$ cat config.mk
export PLATFORM = asap7
export DESIGN_NAME = count_16_monitor
export DESIGN_NICKNAME = d
export VERILOG_FILES = /design/src/rtl/count_16_monitor_pkg.sv /design/src/rtl/count_16_monitor_sat_ctr.sv /design/src/rtl/count_16_monitor.sv
export SDC_FILE = /design/constraint.sdc
export NUM_CORES = 1
export LEC_CHECK = 0
export ABC_AREA = 1
export BUFFER_PORTS_ARGS = -buffer_cell BUFx2_ASAP7_75t_R
export CORE_MARGIN = 1
export CORE_UTILIZATION = 55
export CORNER = TC
export CTS_CLUSTER_DIAMETER = 50
export DETAILED_ROUTE_END_ITERATION = 6
export PLACE_DENSITY = 0.79
export SYNTH_ARGS = -nofsm -noshare
export SYNTH_HDL_FRONTEND = slang
export SYNTH_SLANG_ARGS = --single-unit
$ cat constraint.sdc
# times in ps, capacitances in fF
create_clock -name Clock -period 1020 [get_ports Clock]
set_clock_uncertainty 20 [all_clocks]
set_input_delay 102 -clock Clock [delete_from_list [all_inputs] [get_ports Clock]]
set_output_delay 102 -clock Clock [all_outputs]
set_load 5 [all_outputs]
$ cat src/rtl/count_16_monitor_pkg.sv
// Shared definitions for the count_16 monitor: FSM state type, default width
// and the counter next-value rule used by both the checker and reference models.
package count_pkg;

  localparam int WIDTH_DEF = 16;

  typedef enum logic [1:0] {
    IDLE  = 2'd0,
    SYNC  = 2'd1,
    CHECK = 2'd2
  } state_e;

  // Clear beats load, load beats counting; counting wraps modulo 2^WIDTH_DEF.
  function automatic logic [WIDTH_DEF-1:0] count_next(
    input logic [WIDTH_DEF-1:0] v,
    input logic [WIDTH_DEF-1:0] data,
    input logic                 sload,
    input logic                 en,
    input logic                 up,
    input logic                 sclr
  );
    logic [WIDTH_DEF-1:0] r;
    if (sclr)          r = '0;
    else if (sload)    r = data;
    else if (en && up) r = v + 1'b1;
    else if (en)       r = v - 1'b1;
    else               r = v;
    return r;
  endfunction

endpackage

$ cat src/rtl/count_16_monitor_sat_ctr.sv
// Saturating up-counter: advances by one on inc_i and sticks at all-ones.
module count_sat_ctr #(
  parameter int W = 16
) (
  input  logic         clk_i,
  input  logic         rst_n_i,
  input  logic         inc_i,
  output logic [W-1:0] cnt_o
);

  logic [W-1:0] cnt_q;
  logic [W-1:0] cnt_d;

  always_comb begin
    cnt_d = cnt_q;
    if (inc_i && !(&cnt_q)) cnt_d = cnt_q + 1'b1;
  end

  always_ff @(posedge clk_i) begin
    if (!rst_n_i) cnt_q <= '0;
    else          cnt_q <= cnt_d;
  end

  assign cnt_o = cnt_q;

endmodule

$ cat src/rtl/count_16_monitor.sv
// Cycle-accurate checker for the count_16 up/down counter.
// Optional wrap-event counting is enabled by defining COUNT_MON_WRAP_EN.
module count_16_monitor
  import count_pkg::*;
#(
  parameter int WIDTH = WIDTH_DEF,
  parameter int ERR_W = 16,
  parameter int CHK_W = 24
) (
  input  logic             Clock,
  input  logic             Reset_n,
  input  logic             Arm,
  input  logic [WIDTH-1:0] Data,
  input  logic             Sload,
  input  logic             Cnt_En,
  input  logic             UpDown,
  input  logic             Sclr,
  input  logic [WIDTH-1:0] Q,
  output logic             Err,
  output logic [ERR_W-1:0] Err_Cnt,
  output logic [WIDTH-1:0] First_Exp,
  output logic [WIDTH-1:0] First_Got,
  output logic [CHK_W-1:0] Chk_Cnt,
  output logic             Synced,
  output logic [15:0]      Wrap_Cnt
);

  state_e           state_q, state_d;
  logic [WIDTH-1:0] model_q, model_d;
  logic             err_q, err_d;
  logic [WIDTH-1:0] first_exp_q, first_exp_d;
  logic [WIDTH-1:0] first_got_q, first_got_d;
  logic             err_inc, chk_inc;
  logic [WIDTH-1:0] next_from_q, next_from_model;

  assign next_from_q     = WIDTH'(count_next(Q, Data, Sload, Cnt_En, UpDown, Sclr));
  assign next_from_model = WIDTH'(count_next(model_q, Data, Sload, Cnt_En, UpDown, Sclr));

  always_comb begin
    state_d     = state_q;
    model_d     = model_q;
    err_d       = 1'b0;
    first_exp_d = first_exp_q;
    first_got_d = first_got_q;
    err_inc     = 1'b0;
    chk_inc     = 1'b0;
    case (state_q)
      IDLE: begin
        if (Arm) state_d = SYNC;
      end
      SYNC: begin
        // Adopt the counter's own next value so the model starts with zero skew.
        if (!Arm) begin
          state_d = IDLE;
        end else begin
          model_d = next_from_q;
          state_d = CHECK;
        end
      end
      CHECK: begin
        if (!Arm) begin
          state_d = IDLE;
        end else begin
          chk_inc = 1'b1;
          if (Q != model_q) begin
            err_d   = 1'b1;
            err_inc = 1'b1;
            if (Err_Cnt == '0) begin
              first_exp_d = model_q;
              first_got_d = Q;
            end
          end
          // Never re-sync to Q: a faulty counter keeps failing until clear/load.
          model_d = next_from_model;
        end
      end
      default: state_d = IDLE;
    endcase
  end

  always_ff @(posedge Clock) begin
    if (!Reset_n) begin
      state_q     <= IDLE;
      model_q     <= '0;
      err_q       <= 1'b0;
      first_exp_q <= '0;
      first_got_q <= '0;
    end else begin
      state_q     <= state_d;
      model_q     <= model_d;
      err_q       <= err_d;
      first_exp_q <= first_exp_d;
      first_got_q <= first_got_d;
    end
  end

  count_sat_ctr #(.W(ERR_W)) u_err_ctr (
    .clk_i   (Clock),
    .rst_n_i (Reset_n),
    .inc_i   (err_inc),
    .cnt_o   (Err_Cnt)
  );

  count_sat_ctr #(.W(CHK_W)) u_chk_ctr (
    .clk_i   (Clock),
    .rst_n_i (Reset_n),
    .inc_i   (chk_inc),
    .cnt_o   (Chk_Cnt)
  );

`ifdef COUNT_MON_WRAP_EN
  logic wrap_inc;

  // Only pure counting steps can wrap; clear and load never do.
  always_comb begin
    wrap_inc = 1'b0;
    if (state_q == CHECK && Arm && !Sclr && !Sload && Cnt_En) begin
      if (UpDown && (&model_q))           wrap_inc = 1'b1;
      if (!UpDown && (model_q == '0))     wrap_inc = 1'b1;
    end
  end

  count_sat_ctr #(.W(16)) u_wrap_ctr (
    .clk_i   (Clock),
    .rst_n_i (Reset_n),
    .inc_i   (wrap_inc),
    .cnt_o   (Wrap_Cnt)
  );
`else
  assign Wrap_Cnt = '0;
`endif

  assign Err       = err_q;
  assign First_Exp = first_exp_q;
  assign First_Got = first_got_q;
  assign Synced    = (state_q == CHECK);

endmodule

==> results of run 1 <==
## routing by layer
metal	part of all wire, %	track usage (%)	up-vias	wire [µm]
M7	0	0	-	0
M6	0	0	0	0
M5	3.3	2.825	0	68
M4	9.8	3.176	66	200
M3	43	17.11	366	885
M2	44	25.10	4070	889
M1	-	-	3164	-
## power breakdown
| part | switching (µW) | internal, µW | leakage [µW] |
|---|---|---|---|
| clock | 40.7 | 33.6 | 0.00275 |
| sequential | 2.88 | 108 | 0.0200 |
| combinational | 40.0 | 27.5 | 0.0843 |
## final cells by class
cell class / count / area, µm² / area share (%)
tap: 102 / 2.974 / 2.524
multi-input combinational: 657 / 70.30 / 59.67
clock buffer: 12 / 1.633 / 1.386
clock inverter: 4 / 0.6707 / 0.5692
tie: 16 / 0.6998 / 0.5940
timing repair buffer: 115 / 8.427 / 7.153
inverter: 148 / 6.576 / 5.581
sequential: 91 / 26.54 / 22.52
## path summary, 6_finish.rpt
| kind | cells past startpoint | from | end |
|---|---|---|---|
| setup / recovery | 7 | Sload | model_q[0] |
| hold / removal | 2 | Arm | state_q[0] |
| setup reg to reg | 7 | state_q[1] | model_q[0] |
| hold reg to reg | 1 | u_err_ctr.cnt_o[14] | u_err_ctr.cnt_o[14] |
## metrics by stage
step	instances	hold slack, ps	power, µW	utilization, %
after detailed placement	1129	36.63	182.5	59.98
final	1145	31.15	252.4	61.18
after global routing	1145	25.30	260.0	61.18
after global placement	1129	36.18	182.0	59.98
after floorplan	971	34.06	175.3	-
after CTS	1145	28.58	253.1	61.18
## cell families after synthesis
kind of cell | share of synthesized area, %
buf+inv | 10.51
xor+xnor | 8.310
fa+ha+maj | 0.1886
simple gates | 31.38
flops | 24.51
compound gates | 25.06
other cells | 0.04040
## flip-flops by register name (all words and copies together) (netlist names)
signal,count
u_chk_ctr.cnt_o,24
First_Exp,16
First_Got,16
model_q,16
u_err_ctr.cnt_o,16
state_q,2
Err,1
## placed cells by master (no fill, tap or decap), types with 2 or more instances in the layout
cell and n:
AOI22x1 4, AOI21x1 62, TIELOx1 16, NOR2x2 10
OAI21x1 65, NAND3x2 3, INVx1 141, AO22x1 2
NOR3x2 2, AND4x1 3, AOI211x1 3, AND2x2 74
BUFx4 9, OA211x2 3, INVx2 7, AND3x1 27
AO21x1 47, XOR2x2 52, NAND2x2 2, NAND3x1 12
OR5x1 3, OR3x1 11, AND2x4 3, NAND2x1 87
INVx5 2, NOR2x1 102, OR4x1 8, XNOR2x2 3
AND5x1 3, BUFx2 113, OA21x2 59, DFFHQNx1 91
BUFx3 3
## cells in the mapped netlist (all sizes together)
| cell type | count | area, µm² |
|---|---|---|
| NAND2 | 89 | 7.902 |
| AOI21 | 62 | 7.232 |
| OR4 | 8 | 0.8165 |
| FA | 1 | 0.2041 |
| AOI22 | 4 | 0.5832 |
| OR2 | 1 | 0.08748 |
| AO221 | 1 | 0.1458 |
| BUF | 59 | 4.797 |
| OAI21 | 65 | 7.582 |
| AO32 | 1 | 0.1166 |
| NAND3 | 15 | 2.799 |
| DFFHQN | 91 | 26.54 |
| AND5 | 3 | 0.3499 |
| AO21 | 47 | 4.112 |
| OR5 | 3 | 0.3499 |
| XOR2 | 53 | 8.515 |
| AND3 | 27 | 2.362 |
| AND4 | 3 | 0.3062 |
| NOR3 | 3 | 0.7436 |
| NOR2 | 112 | 10.38 |
| OA211 | 3 | 0.3499 |
| OR3 | 11 | 0.9623 |
| XNOR2 | 3 | 0.4811 |
| AND2 | 77 | 6.911 |
| TIELO | 1 | 0.04374 |
| AOI221 | 1 | 0.2041 |
| AO22 | 2 | 0.2624 |
| OA21 | 59 | 6.022 |
| AOI211 | 3 | 0.5249 |
| INV | 148 | 6.576 |
## worst reg2reg max path: stages (launching register included)
cell	delay, ps
DFFHQNx1	68
INVx1	19
AND3x1	88
AND3x1	50
NOR2x1	24
INVx1	110
AO221x1	53
OA211x2	27
==> metrics.md, run 1 <==
| Metric | Value |
|---|---|
| Final worst path period need | about 520 ps |
| Starting density of the core | between 50% and 60% |
| Core footprint | between 150 and 200 µm² |
| Post-DP HPWL | approximately 1600 µm |
| TritonCTS Buffers | 9 |
| Peak supply drop | around 770 µV |
| Mapped cell area | approximately 110 µm² |
| Crit path top cell by count | INVx1 |
| Setup Buffers After CTS | 0 |
| Critical Path End Type | flip-flop |
| Cts hold-fix bufs | 0 |
| Leak | roughly 0.11 µW |
| CP delay by family, top | buffers and inverters |
| Total GRT Usage | about a tenth |
| Final #Nets | 1078 |
| ANT cells | 0 |
| Crit start category | primary input |
| Pin count of the biggest net entering global routing | 65 |
| H-tree Lvls | 3 |
| Gate Count Post-Synth | between 900 and 1000 |
| Max Cap Viol | 0 |
| Die Area | between 200 and 300 µm² |
| Average cell area after synthesis | ~0.11 µm² |
| Sequential element share of the synthesized area | between 20% and 30% |
| Critical path required time | around 1100 ps |
| Dpl ws | roughly 420 ps |
| Ys Warns | 1 |
| Outcome | finished, final reports clean |
| Number of top-level pins | 129 |
| Type of the tightest min-delay check | in2reg |
| Worst-Margin Slew | about 240 ps |
| Number of DRC markers in iteration 0 | 130 |
| First-pass GRT wire length | ~3400 µm |
| Row count | between 50 and 60 |
| Post-route ant nets | 0 |
| Clk sinks | 91 |
| Root Driver | BUFx4 |
| IO Port Bufs | approximately 110 |
| Fraction of layout cells with a size suffix above 1 | roughly 34% |
| Via/cell ratio | 6.695 |
| RSZ-0062 raised after global routing | false |
| CP max stage delay | 130 ps |
| Drt pass-1 iters | 4 |
| Residual DRC count | 0 |
| Critical path, cell by cell | BUFx2 > INVx1 > AND3x1 > NOR2x1 > INVx1 > AO221x1 > OA211x2 |
| Maximum clock rate | 1906 MHz |
| PwrDens | approximately 2100 mW/mm² |
| Routed vias | around 7700 |
| Final Cell Area | around 120 µm² |
| Clk buf depth | 2 |
| Clk Latency, worst-skew pair | 68 ps |
| PnR worst setup slack | between 400 and 500 ps |
| Final setup vio count | 0 |
| Critical Path AT | 558 ps |
| Clk pin slew, worst setup/hold paths | a little under 30 ps |
| Hold Vio Cnt, Final | 0 |
| Setup_tns | 0 ps |
| Crit Path Category | in2reg |
| Aggregate global routing overflow | 0 |
| Worst path slowest cell | INVx1 |
| Number of synthesized register bits | 91 |
| CP Max Fanout | 29 |
| Drt total wl | 2043 µm |
| Cell variety after synth | 39 |
| Vias in the first global route | around 7100 |
| Cts repair resizes | 0 |
| GPL Wtd Cong | between 0.5 and 0.6 |
| Pins Over Slew Limit | 0 |
| Fillers | roughly 1100 |
| DIE WIDTH | between 15 and 20 µm |
| Flop-to-flop setup slack | 552 ps |
| TritonCTS clock tree | done |
| Slew Limit Headroom | between 20% and 30% |
| Area post-placement | 115.5 µm² |
| Routed WL per cell | between 1.5 and 2 µm |
| CP Buf/Inv Count | 3 |
| DIE HEIGHT | roughly 16 µm |
| Final period utilization | between 50% and 60% |
| Area Overhead vs Synth | 8.835% |
Note: power is estimated with default switching activity, not from simulation.
==> inputs of run 2 (changes only) <==
- clock period: 1020 -> 530 ps (I/O delays scaled with it)
==> run 2 against run 1 <==
Combinational power up 92%. Critical path depth up 3. Clock-buffer cell count up 1. Sequential power up 93%. Die area unchanged. Via count up 1.1%. Utilization up 0.30 points. Worst setup slack worse by 410 ps. First-iteration DRC count down 14%. Register-to-register slack worse by 460 ps. Flip-flop and latch count unchanged. Critical endpoint is now u_chk_ctr.cnt_o[18]. Largest cell class unchanged. Highest routed layer unchanged.
==> metrics.md, run 2 (synthesis results as in run 1) <==
| Metric | Value |
|---|---|
| Outcome | finished, final reports clean |
| Final worst path period need | ~440 ps |
| Hold Vio Cnt, Final | 0 (unchanged) |
| Drt total wl | 2058 µm (+0.73%) |
| TritonCTS Buffers | 9 (unchanged) |
| Flop-to-flop setup slack | 90 ps (-462 ps) |
| Critical path, cell by cell | NOR2x2 > NAND2x2 > NOR3x2 > NAND3x2 > NOR3x2 > NAND3x2 > OAI21x1 > BUFx3 > OAI21x1 > NOR2x2 |
| Max Cap Viol | 0 (unchanged) |
| Worst Hold Launch | Data[5] |
| Cts repair resizes | 0 (unchanged) |
| IO Port Bufs | 112 (unchanged) |
| DIE WIDTH | 16.03 µm (unchanged) |
| PnR worst setup slack | 89.88 ps (-405.6 ps) |
| Dpl cells | 1135 (+0.53%) |
| Pin count of the biggest net entering global routing | 65 (unchanged) |
| Number of top-level pins | 129 (unchanged) |
| Psw | 157.1 µW (+88%) |
| M3 Usage GRT | 17.98% (+0.87 points) |
| Clk pin slew, worst setup/hold paths | 30 ps (about the same) |
| Post-DP HPWL | 1629 µm (+2.0%) |
| Clk Latency, worst-skew pair | 67 ps (about the same) |
| Starting density of the core | 56.21% (unchanged) |
| Die Area | 256.9 µm² (unchanged) |
| Global routing usage on M4 | 2.601% (-0.57 points) |
| Core footprint | 192.6 µm² (unchanged) |
| Final setup vio count | 0 (unchanged) |
| Non-filler cells, final | 1154 (+0.79%) |
| Critical Path End Type | flip-flop |
| Leak | 0.1083 µW (+1.2%) |
| M3 routed WL | 922 µm (+4.2%) |
| Total GRT Usage | 9.748% (-0.078 points) |
| Hold endpoint | model_q[5] |
| M2 wire length | 885 µm (-0.45%) |
| CP delay by family, top | simple AND/OR/NAND/NOR gates |
| Row count | 51 (unchanged) |
| First-pass GRT wire length | 3348 µm (-0.74%) |
| Top Usage Layer GRT | M2 |
| Origin of the critical flop-to-flop path | u_chk_ctr.cnt_o[0] |
| Maximum clock rate | between 2000 and 2500 MHz |
| Crit start category | flip-flop |
| Switching part of the total | 32.40% (-0.72 points) |
| Clk buf depth | 2 (unchanged) |
| Area Overhead vs Synth | 9.373% |
| Part of the power in registers | 43.8% (about the same) |
| Crit Path Category | reg2reg |
| Aggregate global routing overflow | 0 (unchanged) |
| Clock share of power | 29.3% (about the same) |
| Final #Nets | 1087 (+0.83%) |
| Slew Limit Headroom | 37.21% (+11 points) |
| Root Driver | BUFx4 |
| Part of the power in combinational logic | 26.8% (about the same) |
| Setup_tns | 0 ps (unchanged) |
| H-tree Lvls | 3 (unchanged) |
| Fraction of layout cells with a size suffix above 1 | 34.13% (+0.57 points) |
| Worst-Margin Slew | 200.9 ps (-34.61 ps) |
| Type of the tightest min-delay check | in2reg |
| Grt M2 use | 24.21% (-0.90 points) |
| RSZ-0062 raised after global routing | false |
| Dpl ws | 93.94 ps (-330.4 ps) |
| Via/cell ratio | 6.714 (+0.28%) |
| Peak supply drop | 1622 µV (+110%) |
| CP Buf/Inv Count | 1 (-2) |
| TritonCTS clock tree | done |
| Post-route ant nets | 0 (unchanged) |
| Clk sinks | 91 (unchanged) |
| Number of DRC markers in iteration 0 | 112 (-14%) |
| PwrDens | 4095 mW/mm² (+91%) |
| Residual DRC count | 0 (unchanged) |
| Power Internal | 327.7 µW (+94%) |
| Commonest non-fill, non-tap cell in the layout | INVx1 |
| DIE HEIGHT | 16.03 µm (unchanged) |
| Critical Path AT | 483 ps (-75 ps) |
| Worst r2r path cells | 10 (+3) |
| Final period utilization | 83.04% |
| GPL Wtd Cong | 0.5673 (about the same) |
| Vias in the first global route | 7222 (+1.7%) |
| R2r endpoint | u_chk_ctr.cnt_o[18] |
| Routed vias | 7748 (+1.1%) |
| Max reg flops | 24 (unchanged) |
| Worst path slowest cell | DFFHQNx1 |
| ANT cells | 0 (unchanged) |
| Hold path cells | 4 (+2) |
| Critical path required time | 573 ps (-480 ps) |
| CP Max Fanout | 18 (-38%) |
| CP max stage delay | 79 ps (-51 ps) |
| Routed WL per cell | 1.783 µm (about the same) |
| Pins Over Slew Limit | 0 (unchanged) |
| Drt pass-1 iters | 3 (-1) |
| M4 routed WL | 186 µm (-7.0%) |
| Commonest cells after routing, fill and taps aside | INVx1 (141), BUFx2 (115), NOR2x1 (102) |
-- run 2: changes by cell type in the layout (fill, tap and decap cells not counted) --
cell and delta:
CKINVDCx6p67 -1, BUFx6f +1, BUFx4f +2, INVx5 -1, BUFx3 +5, BUFx2 +2
INVx3 +1
-- run 2: power groups by stage --
stage	clock network (µW)	logic [µW]	registers, µW
2_1_floorplan	0	117	220
3_3_place_gp	0	128	221
3_5_place_dp	0	129	221
4_1_cts	144	130	212
5_1_grt	150	136	213
6_report	142	130	212
-- run 2: what timing repair did --
action,in CTS,in global routing
endpoints found under the hold margin,1,1
setup buffers,0,0
hold buffers,2,1
setup endpoints to repair,0,0
-- run 2: layout make-up --
class,count,area [µm²]
clock inverters,3,0.2916
tie cells,16,0.6998
flip-flops and latches,91,26.54
inverters,148,6.576
repair buffers,124,9.229
fillers,1115,74.18
clock buffers,13,1.793
multi-input cells,657,70.30
well taps,102,2.974
-- run 2: how the worst max path moves through the flow --
stage	start	to	slack, ps	cells after the start
2_1_floorplan	u_chk_ctr.cnt_o[0]	u_chk_ctr.cnt_o[10]	167	10
3_3_place_gp	u_chk_ctr.cnt_o[0]	u_chk_ctr.cnt_o[18]	104	10
3_5_place_dp	u_chk_ctr.cnt_o[0]	u_chk_ctr.cnt_o[16]	94	10
4_1_cts	u_chk_ctr.cnt_o[0]	u_chk_ctr.cnt_o[18]	89	10
5_1_grt	u_chk_ctr.cnt_o[0]	u_chk_ctr.cnt_o[20]	71	10
6_report	u_chk_ctr.cnt_o[0]	u_chk_ctr.cnt_o[18]	90	10
-- run 2: layer usage --
| layer | part of all wire (%) | vias to the layer above |
|---|---|---|
| M1 | - | 3184 |
| M5 | 3.1 | 0 |
| M4 | 9.0 | 73 |
| M6 | 0 | 0 |
| M3 | 45 | 395 |
| M2 | 43 | 4096 |
| M7 | 0 | - |
-- run 2: tightest hold or removal path, stage by stage --
cell	delay (ps)
BUFx2	18
NAND2x1	9
AO21x1	19
AOI21x1	9
-- run 2: per-stage QoR --
| stage | instance area [µm²] | hold WS [ps] | util, % | total power (µW) |
|---|---|---|---|---|
| 6_report | 118.4 | 4.184 | 61.48 | 484.9 |
| 5_1_grt | 118.4 | 1.012 | 61.48 | 498.5 |
| 4_1_cts | 118.3 | 2.693 | 61.44 | 486.2 |
| 3_5_place_dp | 116.1 | 37.72 | 60.28 | 350.7 |
| 3_3_place_gp | 116.1 | 36.16 | 60.28 | 349.8 |
| 2_1_floorplan | 108.9 | 34.06 | - | 337.3 |
==> inputs of run 3 (changes only) <==
- CORE_UTILIZATION: 55 -> 53
- clock period: 530 -> 400 ps (I/O delays scaled with it)
==> run 3 against run 2 <==
Global-route usage fell by 0.099 points. Non-clock buffer count rose by 33. Sequential share of layout area fell by 0.48 points. Critical endpoint is now u_chk_ctr.cnt_o[2]. Largest cell class unchanged.
==> metrics.md, run 3 (synthesis results as in run 1) <==
| Metric | Value |
|---|---|
| Hold Vio Cnt, Final | 0 (unchanged) |
| Drt pass-1 iters | 4 (+1) |
| Post-DP HPWL | 1680 µm (+3.2%) |
| Commonest cells after routing, fill and taps aside | INVx1 (141), BUFx2 (134), NOR2x1 (102) |
| Leak | 0.1116 µW (+3.0%) |
| Slew Limit Headroom | 40.65% (+3.4 points) |
| Peak supply drop | 1711 µV (+5.5%) |
| Critical Path End Type | flip-flop |
| CP Buf/Inv Count | 2 (+1) |
| IO Port Bufs | 112 (unchanged) |
| Outcome | finished, final reports clean |
| Power consumption | 618.1 µW (+27%) |
| CP Max Fanout | 10 (-8) |
| Routed WL per cell | 1.765 µm (-1.0%) |
| Worst-Margin Slew | 189.9 ps (-11.02 ps) |
| M4 routed WL | 204 µm (+9.7%) |
| Clk pin slew, worst setup/hold paths | 31 ps (about the same) |
| Final period utilization | 94.28% (+11 points) |
| Crit start category | flip-flop |
| PwrDens | 5109 mW/mm² (+25%) |
| Number of DRC markers in iteration 0 | 113 (+0.89%) |
| Worst path slowest cell | DFFHQNx1 |
| Setup_tns | 0 ps (unchanged) |
| TritonCTS clock tree | done |
| Max reg flops | 24 (unchanged) |
| Grt M2 use | 23.02% (-1.2 points) |
| Core footprint | 200.2 µm² (+3.9%) |
| Post-route ant nets | 0 (unchanged) |
| Critical path required time | 432 ps (-141 ps) |
| Global routing usage on M4 | 2.679% (+0.078 points) |
| Die Area | 265.4 µm² (+3.3%) |
| M3 Usage GRT | 18.71% (+0.73 points) |
| Row count | 52 (+2.0%) |
| Cts repair resizes | 0 (unchanged) |
| M3 routed WL | 976 µm (+5.9%) |
| TritonCTS Buffers | 9 (unchanged) |
| Top Usage Layer GRT | M2 |
| Crit path top cell by count | NAND3x2 |
| Via/cell ratio | 6.645 (-1.0%) |
| Commonest non-fill, non-tap cell in the layout | INVx1 |
| First-pass GRT wire length | 3404 µm (+1.7%) |
| Area Overhead vs Synth | 11.76% |
| H-tree Lvls | 3 (unchanged) |
| Crit Path Category | reg2reg |
| CP max stage delay | 73 ps (-6 ps) |
| Max Cap Viol | 0 (unchanged) |
| M2 wire length | 849 µm (-4.1%) |
| Multi-input logic area | 70.30 µm² (unchanged) |
| Starting density of the core | 54.09% (-2.1 points) |
| Final setup vio count | 0 (unchanged) |
| Residual DRC count | 0 (unchanged) |
| Final worst path period need | 377.1 ps (-63.01 ps) |
| DIE HEIGHT | 16.29 µm (+1.6%) |
| Area post-placement | 117.6 µm² (+1.3%) |
| Fraction of layout cells with a size suffix above 1 | 36.07% (+1.9 points) |
| Drt total wl | 2097 µm (+1.9%) |
| Number of top-level pins | 129 (unchanged) |
| CP delay by family, top | simple AND/OR/NAND/NOR gates |
| Root Driver | BUFx4 |
| DIE WIDTH | 16.29 µm (+1.6%) |
| Type of the tightest min-delay check | in2reg |
| Final Cell Area | 121.0 µm² (+2.2%) |
| Routed vias | 7894 (+1.9%) |
| Pins Over Slew Limit | 0 (unchanged) |
| Critical path, cell by cell | NOR2x1 > NAND3x2 > NOR3x2 > NAND3x2 > NOR3x2 > NAND3x2 > INVx2 > AOI21x1 > BUFx3 > NAND2x1 > AOI21x1 |
| GPL Wtd Cong | 0.5739 (+1.2%) |
| Final #Nets | 1120 (+3.0%) |
| Maximum clock rate | 2652 MHz (+17%) |
| Fillers | 1132 (+1.5%) |
| Clk Latency, worst-skew pair | 67 ps (about the same) |
| RSZ-0062 raised after global routing | false |
| Critical Path AT | 409 ps (-74 ps) |
| Total GRT Usage | 9.649% (-0.099 points) |
| Clk buf depth | 2 (unchanged) |
| Clk sinks | 91 (unchanged) |
| ANT cells | 0 (unchanged) |
| Vias in the first global route | 7475 (+3.5%) |
| Pin count of the biggest net entering global routing | 58 (-11%) |
| Reg area | 26.54 µm² (unchanged) |
| Aggregate global routing overflow | 0 (unchanged) |
run 3: changes by cell type in the layout (fill, tap and decap cells not counted), sizes merged:
cell / delta
CKINVDC: +1
BUF: +30
INV: +1
run 3: worst reg2reg max path, stage by stage, from the launching register on:
cell,delay [ps]
DFFHQNx1,73
NOR2x1,32
NAND3x2,26
NOR3x2,21
NAND3x2,28
NOR3x2,33
NAND3x2,37
INVx2,14
AOI21x1,13
BUFx3,36
NAND2x1,17
AOI21x1,13
run 3: area by class of cell:
class	count	share of cell area (%)
multi-input combinational	657	58.11
tie	16	0.5785
tap	104	2.507
clock inverter	5	0.6508
sequential	91	21.93
inverter	148	5.435
clock buffer	10	0.8556
timing repair buffer	157	9.930
run 3: per-stage QoR:
step,hold slack (ps),util (%),worst slack [ps],cells
after global routing,0.07024,60.45,3.528,1188
after floorplan,23.61,-,37.23,971
after CTS,0.2097,60.34,22.64,1185
after detailed placement,37.34,58.73,25.76,1151
after global placement,37.26,58.73,31.84,1151
final,3.275,60.45,22.89,1188
run 3: path summary, 6_finish.rpt:
path / start / to / slack [ps] / cells past startpoint
worst min register to register: u_err_ctr.cnt_o[4] / u_err_ctr.cnt_o[4] / 37 / 1
worst max register to register: u_chk_ctr.cnt_o[4] / u_chk_ctr.cnt_o[2] / 23 / 11
worst min-delay path: Q[1] / First_Got[1] / 3 / 3
worst max-delay path: u_chk_ctr.cnt_o[4] / u_chk_ctr.cnt_o[2] / 23 / 11
run 3: repair_timing:
item | 4_1_cts | 5_1_grt
hold buffers | 19 | 3
setup buffers | 0 | 0
endpoints found under the hold margin | 19 | 3
run 3: power by group:
part	leakage [µW]	internal [µW]	switching, µW
clock	0.00195	54.5	104
combinational	0.0897	75.1	105
sequential	0.0200	274	5.61
total	0.112	404	214
run 3: routing by layer:
layer  up-vias  part of all wire, %
M1        3247                    -
M2        4166                   40
M3         414                   47
M4          67                  9.7
M5           0                  3.1
M6           0                    0
M7           -                    0
